--- src/rtl/mult2_seq_ctrl.sv ---
// ---------------------------------------------------------------------------
// mult2_seq_ctrl
//
// Sequencing controller for a WIDTH x WIDTH unsigned multiply built from one
// shared, external, combinational 2-bit x 2-bit multiplier. Both operands are
// split into N = WIDTH/2 two-bit digits. One digit pair is presented to the
// multiplier per cycle (i = A digit, outer loop; j = B digit, inner loop), and
// the shifted 4-bit partial products are summed into a 2*WIDTH accumulator.
// Latency is fixed at N*N cycles; zero digits do not shorten it.
//
// Ports:
//   clk      in   clock, rising edge
//   rst_n    in   asynchronous active-low reset
//   start    in   multiply request, sampled only while idle
//   a_in     in   [WIDTH-1:0]   multiplicand, captured on accept
//   b_in     in   [WIDTH-1:0]   multiplier, captured on accept
//   mul_a    out  [1:0]         A digit to the shared 2x2 multiplier
//   mul_b    out  [1:0]         B digit to the shared 2x2 multiplier
//   mul_p    in   [3:0]         combinational product from the 2x2 multiplier
//   busy     out  operation in progress
//   done     out  one-cycle pulse when product is updated
//   product  out  [2*WIDTH-1:0] result, held until the next completion
// ---------------------------------------------------------------------------
module mult2_seq_ctrl #(
    parameter int WIDTH = 8
) (
    input  logic                 clk,
    input  logic                 rst_n,
    input  logic                 start,
    input  logic [WIDTH-1:0]     a_in,
    input  logic [WIDTH-1:0]     b_in,
    output logic [1:0]           mul_a,
    output logic [1:0]           mul_b,
    input  logic [3:0]           mul_p,
    output logic                 busy,
    output logic                 done,
    output logic [2*WIDTH-1:0]   product
);

    localparam int N  = WIDTH / 2;
    localparam int IW = (N > 1) ? $clog2(N) : 1;
    localparam logic [IW-1:0] LAST = IW'(N - 1);

    typedef enum logic [1:0] {
        IDLE = 2'd0,
        CALC = 2'd1
    } state_t;

    state_t               state_reg;
    logic [WIDTH-1:0]     a_reg;
    logic [WIDTH-1:0]     b_reg;
    logic [2*WIDTH-1:0]   acc_reg;
    logic [IW-1:0]        i_reg;
    logic [IW-1:0]        j_reg;
    logic                 busy_reg;
    logic                 done_reg;
    logic [2*WIDTH-1:0]   product_reg;

    // Digit views of the captured operands.
    logic [1:0] a_dig [N];
    logic [1:0] b_dig [N];

    generate
        for (genvar gi = 0; gi < N; gi++) begin : g_digits
            assign a_dig[gi] = a_reg[2*gi +: 2];
            assign b_dig[gi] = b_reg[2*gi +: 2];
        end
    endgenerate

    // Multiplier operands are only driven while calculating; zero otherwise.
    assign mul_a = (state_reg == CALC) ? a_dig[i_reg] : 2'b00;
    assign mul_b = (state_reg == CALC) ? b_dig[j_reg] : 2'b00;

    // Partial product weight is 4^(i+j), i.e. a left shift by 2*(i+j).
    logic [IW:0]          dsum;
    logic [IW+1:0]        shamt;
    logic [2*WIDTH-1:0]   term;
    logic [2*WIDTH-1:0]   acc_next;

    assign dsum     = {1'b0, i_reg} + {1'b0, j_reg};
    assign shamt    = {dsum, 1'b0};
    assign term     = (2*WIDTH)'(mul_p) << shamt;
    assign acc_next = acc_reg + term;

    always_ff @(posedge clk or negedge rst_n) begin
        if (!rst_n) begin
            state_reg   <= IDLE;
            a_reg       <= '0;
            b_reg       <= '0;
            acc_reg     <= '0;
            i_reg       <= '0;
            j_reg       <= '0;
            busy_reg    <= 1'b0;
            done_reg    <= 1'b0;
            product_reg <= '0;
        end else begin
            done_reg <= 1'b0;
            case (state_reg)
                IDLE: begin
                    if (start) begin
                        a_reg     <= a_in;
                        b_reg     <= b_in;
                        acc_reg   <= '0;
                        i_reg     <= '0;
                        j_reg     <= '0;
                        busy_reg  <= 1'b1;
                        state_reg <= CALC;
                    end
                end
                CALC: begin
                    if (i_reg == LAST && j_reg == LAST) begin
                        // Final digit pair: publish the sum directly.
                        product_reg <= acc_next;
                        acc_reg     <= '0;
                        i_reg       <= '0;
                        j_reg       <= '0;
                        done_reg    <= 1'b1;
                        busy_reg    <= 1'b0;
                        state_reg   <= IDLE;
                    end else begin
                        acc_reg <= acc_next;
                        if (j_reg == LAST) begin
                            j_reg <= '0;
                            i_reg <= i_reg + 1'b1;
                        end else begin
                            j_reg <= j_reg + 1'b1;
                        end
                    end
                end
                default: begin
                    // Unreachable encoding: fall back to a clean idle.
                    state_reg <= IDLE;
                    busy_reg  <= 1'b0;
                end
            endcase
        end
    end

    assign busy    = busy_reg;
    assign done    = done_reg;
    assign product = product_reg;

endmodule

--- config.mk ---
export PLATFORM = ihp-sg13g2
export DESIGN_NAME = mult2_seq_ctrl
export DESIGN_NICKNAME = d
export VERILOG_FILES = /design/src/rtl/mult2_seq_ctrl.sv
export SDC_FILE = /design/constraint.sdc
export NUM_CORES = 1
export LEC_CHECK = 0
export BUFFER_PORTS_ARGS = -buffer_cell sg13g2_buf_2
export CORE_ASPECT_RATIO = 1.1
export CORE_MARGIN = 20
export CORE_UTILIZATION = 49
export DETAILED_ROUTE_END_ITERATION = 16
export PLACE_DENSITY = 0.75
export SETUP_SLACK_MARGIN = 0.1
export SLEW_MARGIN = 10
export SYNTH_ARGS = -nofsm -noshare
export SYNTH_HDL_FRONTEND = slang
export SYNTH_SLANG_ARGS = --single-unit
export TNS_END_PERCENT = 1
--- constraint.sdc ---
create_clock -name clk -period 2.9 [get_ports clk]
set_clock_uncertainty 0.2 [all_clocks]
set_input_delay 0.58 -clock clk [delete_from_list [all_inputs] [get_ports clk]]
set_output_delay 0.58 -clock clk [all_outputs]
set_load 0.005 [all_outputs]
==> results by stage, run 1 <==
Timing:
- The setup total negative slack is 0 ns.
- The setup-violating endpoint count in the final report is 0.
- The clock period minus final worst setup slack is ~2.6 ns.
- Setup repair after global routing left no endpoint under its margin.
- The worst setup slack after layout is approximately 0.30 ns.
- In the finished design, the share of the clock period the worst path needs comes to 0.897.
- The count of endpoints failing hold in the final timing report is 0.
- The number of slew-limit violations in the final report is 0.
- The transition at the pin with the smallest max-transition slack is 0.384 ns.
- In this run the tightest slew margin relative to its limit is 0.847.
- The highest achievable clock rate is about 380 MHz.
- The max-fanout violation count is 0.

Yosys:
- The share of the Yosys chip area taken by registers is 0.391.
- The number of warnings issued by yosys is 1.
- The post-synthesis cell type with the largest combined area is sg13g2_dfrbpq_1.
- Summing every instance area after synthesis gives 6760 um^2.
- The post-synth net total is 464.
- The netlist uses 35 different library cells.
- The most used flip-flop cell after synthesis is sg13g2_dfrbpq_1.
- The area share of the largest cell type after synthesis is 0.391.
- After synthesis, the cell types taking the most area are sg13g2_dfrbpq_1, sg13g2_o21ai_1, sg13g2_mux2_1.
- Each instance of the synthesized netlist takes up on average between 15 and 20 um^2.
- The number of register bits inferred by synthesis is between 50 and 60.
- In the synthesized netlist, the number of instances is between 400 and 500.

Placed design:
- The HPWL after detailed placement is 9430 um.
- The final RePlAce weighted congestion is around 0.53.
- The count of port buffers added during placement is 44.
- The worst setup slack before clock tree synthesis is -0.0112 ns.
- In this run the cell area measured after placement is slightly below 7000 um^2.

Floorplan:
- For this configuration, the core starts out at a cell density of 0.516.
- The die is approximately 150 um wide.
- The boundary pin count is 45.
- The placeable core region is roughly 13000 um^2.
- The die footprint is 24800 um^2.
- In this run the vertical extent of the chip is about 160 um.
- Tap insertion was completed with 0 tapcells.
- The row count is 31.

Clock tree:
- The clock-pin transition on the worst setup and hold timing paths is around 0.050 ns.
- Clock tree synthesis inserted a total of 9 buffers.
- The quantity of hold-fixing buffers added after cts is 0.
- The clock latency on the worst-skew pair is ~0.24 ns.
- The cell sitting at the root of the clock tree is a sg13g2_buf_4.
- The number of sinks driven by the clock tree is 54.
- In this run the number of H-tree levels came out at 3.
- The clock tree from TritonCTS is built.
- The longest clock path from root to sink contains 2 buffers.

Route:
- The starting DRC count in detailed routing is ~270.
- For this run, the detailed router's first-pass iteration total came to 4.
- The routed layout has approximately 3200 vias.
- The number of vias per cell after detailed routing is roughly 6.4.
- The post-detailed-route wirelength per cell is about 24 um.
- The post-route antenna net violation count is 0.
- For this run, design rule violations remaining after detail routing come to 0.
- After detailed routing, the total wire length is 11900 um.

Layout:
- The area growth from synthesis to layout is 5.15%.
- The total inserted antenna cells is 0.
- After filler insertion, the fill cell instance count of the layout stands at ~740.
- The finished cells cover 7110 um^2.
- In the final layout, the share of cells above drive strength 1 is 0.126.
- In the final design database the tool counted ~520 nets.

Global route:
- The first global-routing pass estimated between 15000 and 20000 um of wire.
- The via count of the first global-routing pass is roughly 3200.
- The total global routing overflow is 0.
- The number of antenna violations at the first check in global routing is 0.
- Entering global routing, the biggest net connects 9 pins.
- For this run, the total global-route usage over all layers was measured as 0.0678.

Pwr:
- For this design the static power due to leakage is 408 nW.
- Dividing total power by cell area gives a power density of about 530 nW/um^2.
- The worst supply voltage drop on vdd is between 5 and 6 mV.

Min path:
- In this run the worst hold path is classified as reg -> reg.

Setup path:
- STA classifies the critical path startpoint as a primary input.
- The worst path required time is 2.82 ns.
- STA classifies the critical path endpoint as a flip-flop.
- The critical path in this run is classified as in -> reg.
- The data arrival time at the worst-slack endpoint is around 2.5 ns.
- Of all nets on the critical path, the largest fanout is 8.

Outcome:
- The flow ran to the end, and the final reports show no timing, DRC or antenna violations.

Flow run:
- The max-capacitance violation count is 0.
cell families (layout without fill, tap and decap cells):
| logic type | after synthesis | count (layout) | share of synthesized area |
|---|---|---|---|
| AND/OR/NAND/NOR | 174 | 174 | 0.230 |
| AO/OA/AOI/OAI | 99 | 99 | 0.145 |
| buffers and inverters | 60 | 118 | 0.0928 |
| flip-flops | 54 | 54 | 0.391 |
| XOR/XNOR | 29 | 29 | 0.0622 |
| multiplexers | 25 | 25 | 0.0789 |
cell type report:
| class | count | area, um^2 | share of cell area |
|---|---|---|---|
| Clock buffer | 9 | 131 | 0.0184 |
| Clock inverter | 2 | 10.9 | 0.00153 |
| Sequential cell | 54 | 2650 | 0.372 |
| Timing Repair Buffer | 89 | 735 | 0.103 |
| Inverter | 18 | 99.8 | 0.0140 |
| Multi-Input combinational cell | 327 | 3490 | 0.491 |
cells in the mapped netlist, types with 2 or more instances:
master	n
sg13g2_a21o_1	6
sg13g2_a21o_2	2
sg13g2_a21oi_1	14
sg13g2_a21oi_2	2
sg13g2_a221oi_1	4
sg13g2_a22oi_1	11
sg13g2_and2_1	10
sg13g2_and3_1	4
sg13g2_buf_1	19
sg13g2_buf_2	7
sg13g2_buf_4	8
sg13g2_buf_8	7
sg13g2_dfrbpq_1	54
sg13g2_inv_1	17
sg13g2_mux2_1	21
sg13g2_mux4_1	4
sg13g2_nand2_1	45
sg13g2_nand2b_1	16
sg13g2_nand3_1	9
sg13g2_nand3b_1	5
sg13g2_nand4_1	14
sg13g2_nor2_1	33
sg13g2_nor2_2	2
sg13g2_nor2b_1	5
sg13g2_nor3_1	15
sg13g2_nor4_1	5
sg13g2_o21ai_1	60
sg13g2_or2_1	2
sg13g2_or3_1	6
sg13g2_or4_1	2
sg13g2_xnor2_1	18
sg13g2_xor2_1	11
stage by stage:
step	instances	power, mW	hold WS [ns]	utilization
3_3_place_gp	486	3.41	0.0699	0.530
6_report	499	3.74	0.0830	0.543
2_1_floorplan	441	3.15	0.0699	-
5_1_grt	499	4.02	0.103	0.543
3_5_place_dp	486	3.47	0.0750	0.530
4_1_cts	497	3.75	0.0888	0.541
critical path, cell delays in order:
cell,delay (ns)
sg13g2_buf_2,0.09
sg13g2_nand2b_1,0.14
sg13g2_nor4_1,0.19
sg13g2_nor4_2,0.11
sg13g2_and2_1,0.11
sg13g2_a221oi_1,0.16
sg13g2_o21ai_1,0.11
sg13g2_a221oi_1,0.27
sg13g2_buf_1,0.17
sg13g2_a21oi_1,0.10
sg13g2_or3_1,0.15
sg13g2_and3_1,0.10
sg13g2_or3_1,0.16
sg13g2_a22oi_1,0.08
per-layer routing:
layer | vias to the layer above | share of wire | GRT usage | routed length, um
Metal1 | 1686 | - | - | -
Metal2 | 1404 | 0.53 | 0.181 | 6300
Metal3 | 93 | 0.43 | 0.101 | 5150
Metal4 | 0 | 0.040 | 0 | 478
Metal5 | - | 0 | 0 | 0
cell usage in the layout, fill, tap and decap left out, types with 10 or more instances in the layout:
cell	n
sg13g2_o21ai_1	60
sg13g2_dfrbpq_1	54
sg13g2_nand2_1	45
sg13g2_buf_2	45
sg13g2_buf_1	43
sg13g2_nor2_1	33
sg13g2_mux2_1	21
sg13g2_inv_1	19
sg13g2_xnor2_1	18
sg13g2_nand2b_1	16
sg13g2_nor3_1	15
sg13g2_nand4_1	14
sg13g2_a21oi_1	14
sg13g2_a22oi_1	11
sg13g2_xor2_1	11
sg13g2_and2_1	10
sg13g2_buf_4	10
power by group:
part           switching (mW)  total (mW)  internal, mW
Sequential              0.182        1.70          1.52
Clock                   0.157       0.274         0.116
Combinational           0.936        1.76         0.828
Total                    1.28        3.74          2.46
what timing repair did:
| action | in CTS | in global routing |
|---|---|---|
| setup buffers | 0 | 2 |
| resized for setup | 0 | 0 |
| setup endpoints to repair | 0 | 5 |
worst paths after layout:
kind,startpoint,depth (start not counted),to,slack (ns)
setup / recovery,mul_p[0],14,acc_reg[11],0.30
hold / removal,product[5],2,product[5],0.08
setup reg to reg,i_reg[1],14,acc_reg[11],0.30
hold reg to reg,product[5],2,product[5],0.08
max in group asynchronous,rst_n,4,product[6],1.44
min in group asynchronous,rst_n,1,a_reg[0],0.37
No activity file was read; power rests on OpenSTA's default activity.
==> run 2, diff against run 1 <==
--- a/config.mk
+++ b/config.mk
@@ -11,2 +11,3 @@
 export CORE_UTILIZATION = 49
+export CTS_CLUSTER_DIAMETER = 80
 export DETAILED_ROUTE_END_ITERATION = 16
==> constraint.sdc (replaced) <==
create_clock -name clk -period 2.9 [get_ports clk]
set_clock_uncertainty 0.2 [all_clocks]
set_input_delay 0.29 -clock clk [delete_from_list [all_inputs] [get_ports clk]]
set_output_delay 0.29 -clock clk [all_outputs]
set_load 0.005 [all_outputs]
==> results by stage, run 2 (same netlist as run 1, synthesis figures left out) <==
Outcome:
- The run finished with clean final reports.

Route:
- The number of detailed-route iterations in the first pass is 5 (+1).
- The post-route antenna net violation count is 0 (unchanged).
- The via total after detailed routing is 3236 (+1.7%).
- The starting DRC count in detailed routing is 158 (-41%).
- The post-route Metal2 wirelength was 5930 um (-5.8%).
- The number of vias per cell after detailed routing is 6.45 (+1.1%).
- The Metal4 routed wirelength is 545 um (+14%).
- The DRC violation count after routing came to 0 (unchanged).
- The wire length on Metal3 is 5340 um (+3.6%).
- The post-detailed-route wirelength per cell is 23.5 um (-1.5%).
- The wire length after detailed routing came to 11800 um (-0.95%).

Layout:
- Compared with the post-synthesis result, the final layout area differs by 5.61%.
- The total inserted antenna cells is 0 (unchanged).
- The library cells used most frequently in the layout, excluding fill and tap cells, are sg13g2_o21ai_1, sg13g2_dfrbpq_1, sg13g2_buf_2, sg13g2_nand2_1, sg13g2_buf_1.
- The number of nets in the final layout is 525 (+0.57%).
- The final non-filler cell total is 502 (+0.60%).
- The most common cell after layout, fill and taps aside is sg13g2_o21ai_1.
- The fraction of final layout cells sized beyond drive strength 1 is 0.133 (+0.00721).

Clock tree:
- The number of sinks driven by the clock tree is 54 (unchanged).
- The tree is rooted in a sg13g2_buf_4.
- The number of clock buffers inserted by TritonCTS was 9 (unchanged).
- The clock latency on the worst-skew pair is 0.24 ns (about the same).
- The number of H-tree levels was 3 (unchanged).
- The clock-pin transition on the worst setup and hold timing paths is 0.05 ns (about the same).
- TritonCTS built the clock tree.
- The maximum count of clock buffers along a single path is 2 (unchanged).

Setup path:
- The worst setup slack for register-to-register paths is 0.27 ns (-0.03 ns).
- The data arrival time at the worst-slack endpoint was 2.55 ns (+0.03 ns).
- The nature of the critical path startpoint is a flip-flop.
- The kind of critical path is reg -> reg.
- STA classifies the critical path endpoint as a flip-flop.
- The worst path required time came to 2.82 ns (about the same).
- The maximum fanout count along the critical path is 8 (unchanged).

Global route:
- The total global routing overflow is 0 (unchanged).
- The Metal2 usage in global routing is 0.162 (-0.0198).
- The via count of the first global-routing pass is 3090 (-2.6%).
- The first-pass GRT wire length came to 18500 um (-5.3%).
- The Metal3 track demand over resource is 0.101 (+0.000835).
- The global-route usage over all layers was 0.0641 (-0.00370).
- The number of antenna violations at the first check in global routing was 0 (unchanged).
- The peak-usage layer in the global routing report is Metal2.
- The pin count of the biggest net entering global routing is 9 (unchanged).
- The Metal4 track utilization from global routing is 0.00132 (+0.00132).

Floorplan:
- The starting utilization of the core area came to 0.516 (unchanged).
- The die extent in y is 163 um (unchanged).
- The placeable core region was 13100 um^2 (unchanged).
- The die footprint is 24800 um^2 (unchanged).
- The tap cell instance count is 0 (unchanged).
- The row count is 31 (unchanged).
- The boundary pin count came to 45 (unchanged).
- The chip width is 152 um (unchanged).

Timing:
- The setup-violating endpoint count in the final report was 0 (unchanged).
- The final hold slack is 0.0353 ns (-0.0477 ns).
- The highest achievable clock rate is 380 MHz (-1.2%).
- Setup repair after global routing left no endpoint under its margin.
- The worst relative slew slack is 0.833 (-0.0140).
- The setup total negative slack is 0 ns (unchanged).
- The number of slew-limit violations in the final report was 0 (unchanged).
- The final period utilization is 0.908 (+0.0109).
- The count of endpoints failing hold in the final timing report came to 0 (unchanged).
- The max-fanout violation count is 0 (unchanged).
- The transition at the pin with the smallest max-transition slack is 0.419 ns (+0.0350 ns).
- The clock period minus final worst setup slack came to 2.63 ns (+0.0315 ns).

Placed design:
- The count of port buffers added during placement is 44 (unchanged).
- The final RePlAce weighted congestion is 0.534 (+0.51%).
- The HPWL after detailed placement is 9300 um (-1.4%).
- The cell count after placement is 481 (-1.0%).

Min path:
- The worst min-delay path class is in -> reg.

Flow run:
- The max-capacitance violation count came to 0 (unchanged).

Pwr:
- The leakage power total is 403 nW (-1.3%).
- The power density relative to cell area was 525 nW/um^2 (-0.15%).
- The worst supply voltage drop on vdd is 7.16 mV (+36%).
-- run 2: final cells by class --
cell class                      count  area, um^2
Clock inverter                      2        10.9
Fill cell                         759        5960
Inverter                           18        99.8
Timing Repair Buffer               92         762
Clock buffer                        9         131
Sequential cell                    54        2650
Multi-Input combinational cell    327        3490
-- run 2: routing by layer --
layer | up-vias | part of all wire
Metal1 | 1686 | -
Metal2 | 1460 | 0.50
Metal3 | 90 | 0.45
Metal4 | 0 | 0.046
Metal5 | - | 0
-- run 2: where the power goes --
part           internal (mW)  total (mW)  switching (mW)
combinational          0.838        1.77           0.929
sequential              1.52        1.71           0.191
clock                  0.116       0.271           0.154
total                   2.48        3.75            1.28
-- run 2: final timing paths --
kind,startpoint,end,cells after the start
min,start,i_reg[0],2
min in group asynchronous,rst_n,b_reg[3],1
min reg2reg,product[7],product[7],2
max,j_reg[0],acc_reg[11],16
max reg2reg,j_reg[0],acc_reg[11],16
max in group asynchronous,rst_n,acc_reg[11],4
-- run 2: stage by stage --
step	worst slack [ns]	util	power, mW	instance area, um^2
6_report	0.267	0.545	3.75	7140
4_1_cts	0.109	0.538	3.73	7050
2_1_floorplan	0.557	-	3.15	6760
5_1_grt	0.100	0.545	4.02	7140
3_3_place_gp	0.190	0.527	3.39	6910
3_5_place_dp	0.137	0.527	3.46	6910
-- run 2: what timing repair did --
action,in CTS,in global routing
setup endpoints to repair,0,13
hold buffers,0,0
endpoints found under the hold margin,0,0
gates resized for setup,0,2
setup buffers,0,10
-- run 2: worst max-delay path, cell delays in order (launching register included) --
cell and delay (ns):
sg13g2_dfrbpq_1 0.28, sg13g2_buf_2 0.15, sg13g2_buf_1 0.12, sg13g2_buf_1 0.14, sg13g2_nand4_1 0.11, sg13g2_o21ai_1 0.14
sg13g2_nor2_2 0.11, sg13g2_nor4_1 0.17, sg13g2_a22oi_1 0.11, sg13g2_a221oi_1 0.17, sg13g2_buf_2 0.13, sg13g2_buf_1 0.12
sg13g2_a21oi_1 0.09, sg13g2_or3_1 0.17, sg13g2_and3_1 0.10, sg13g2_or3_1 0.14, sg13g2_a22oi_1 0.07
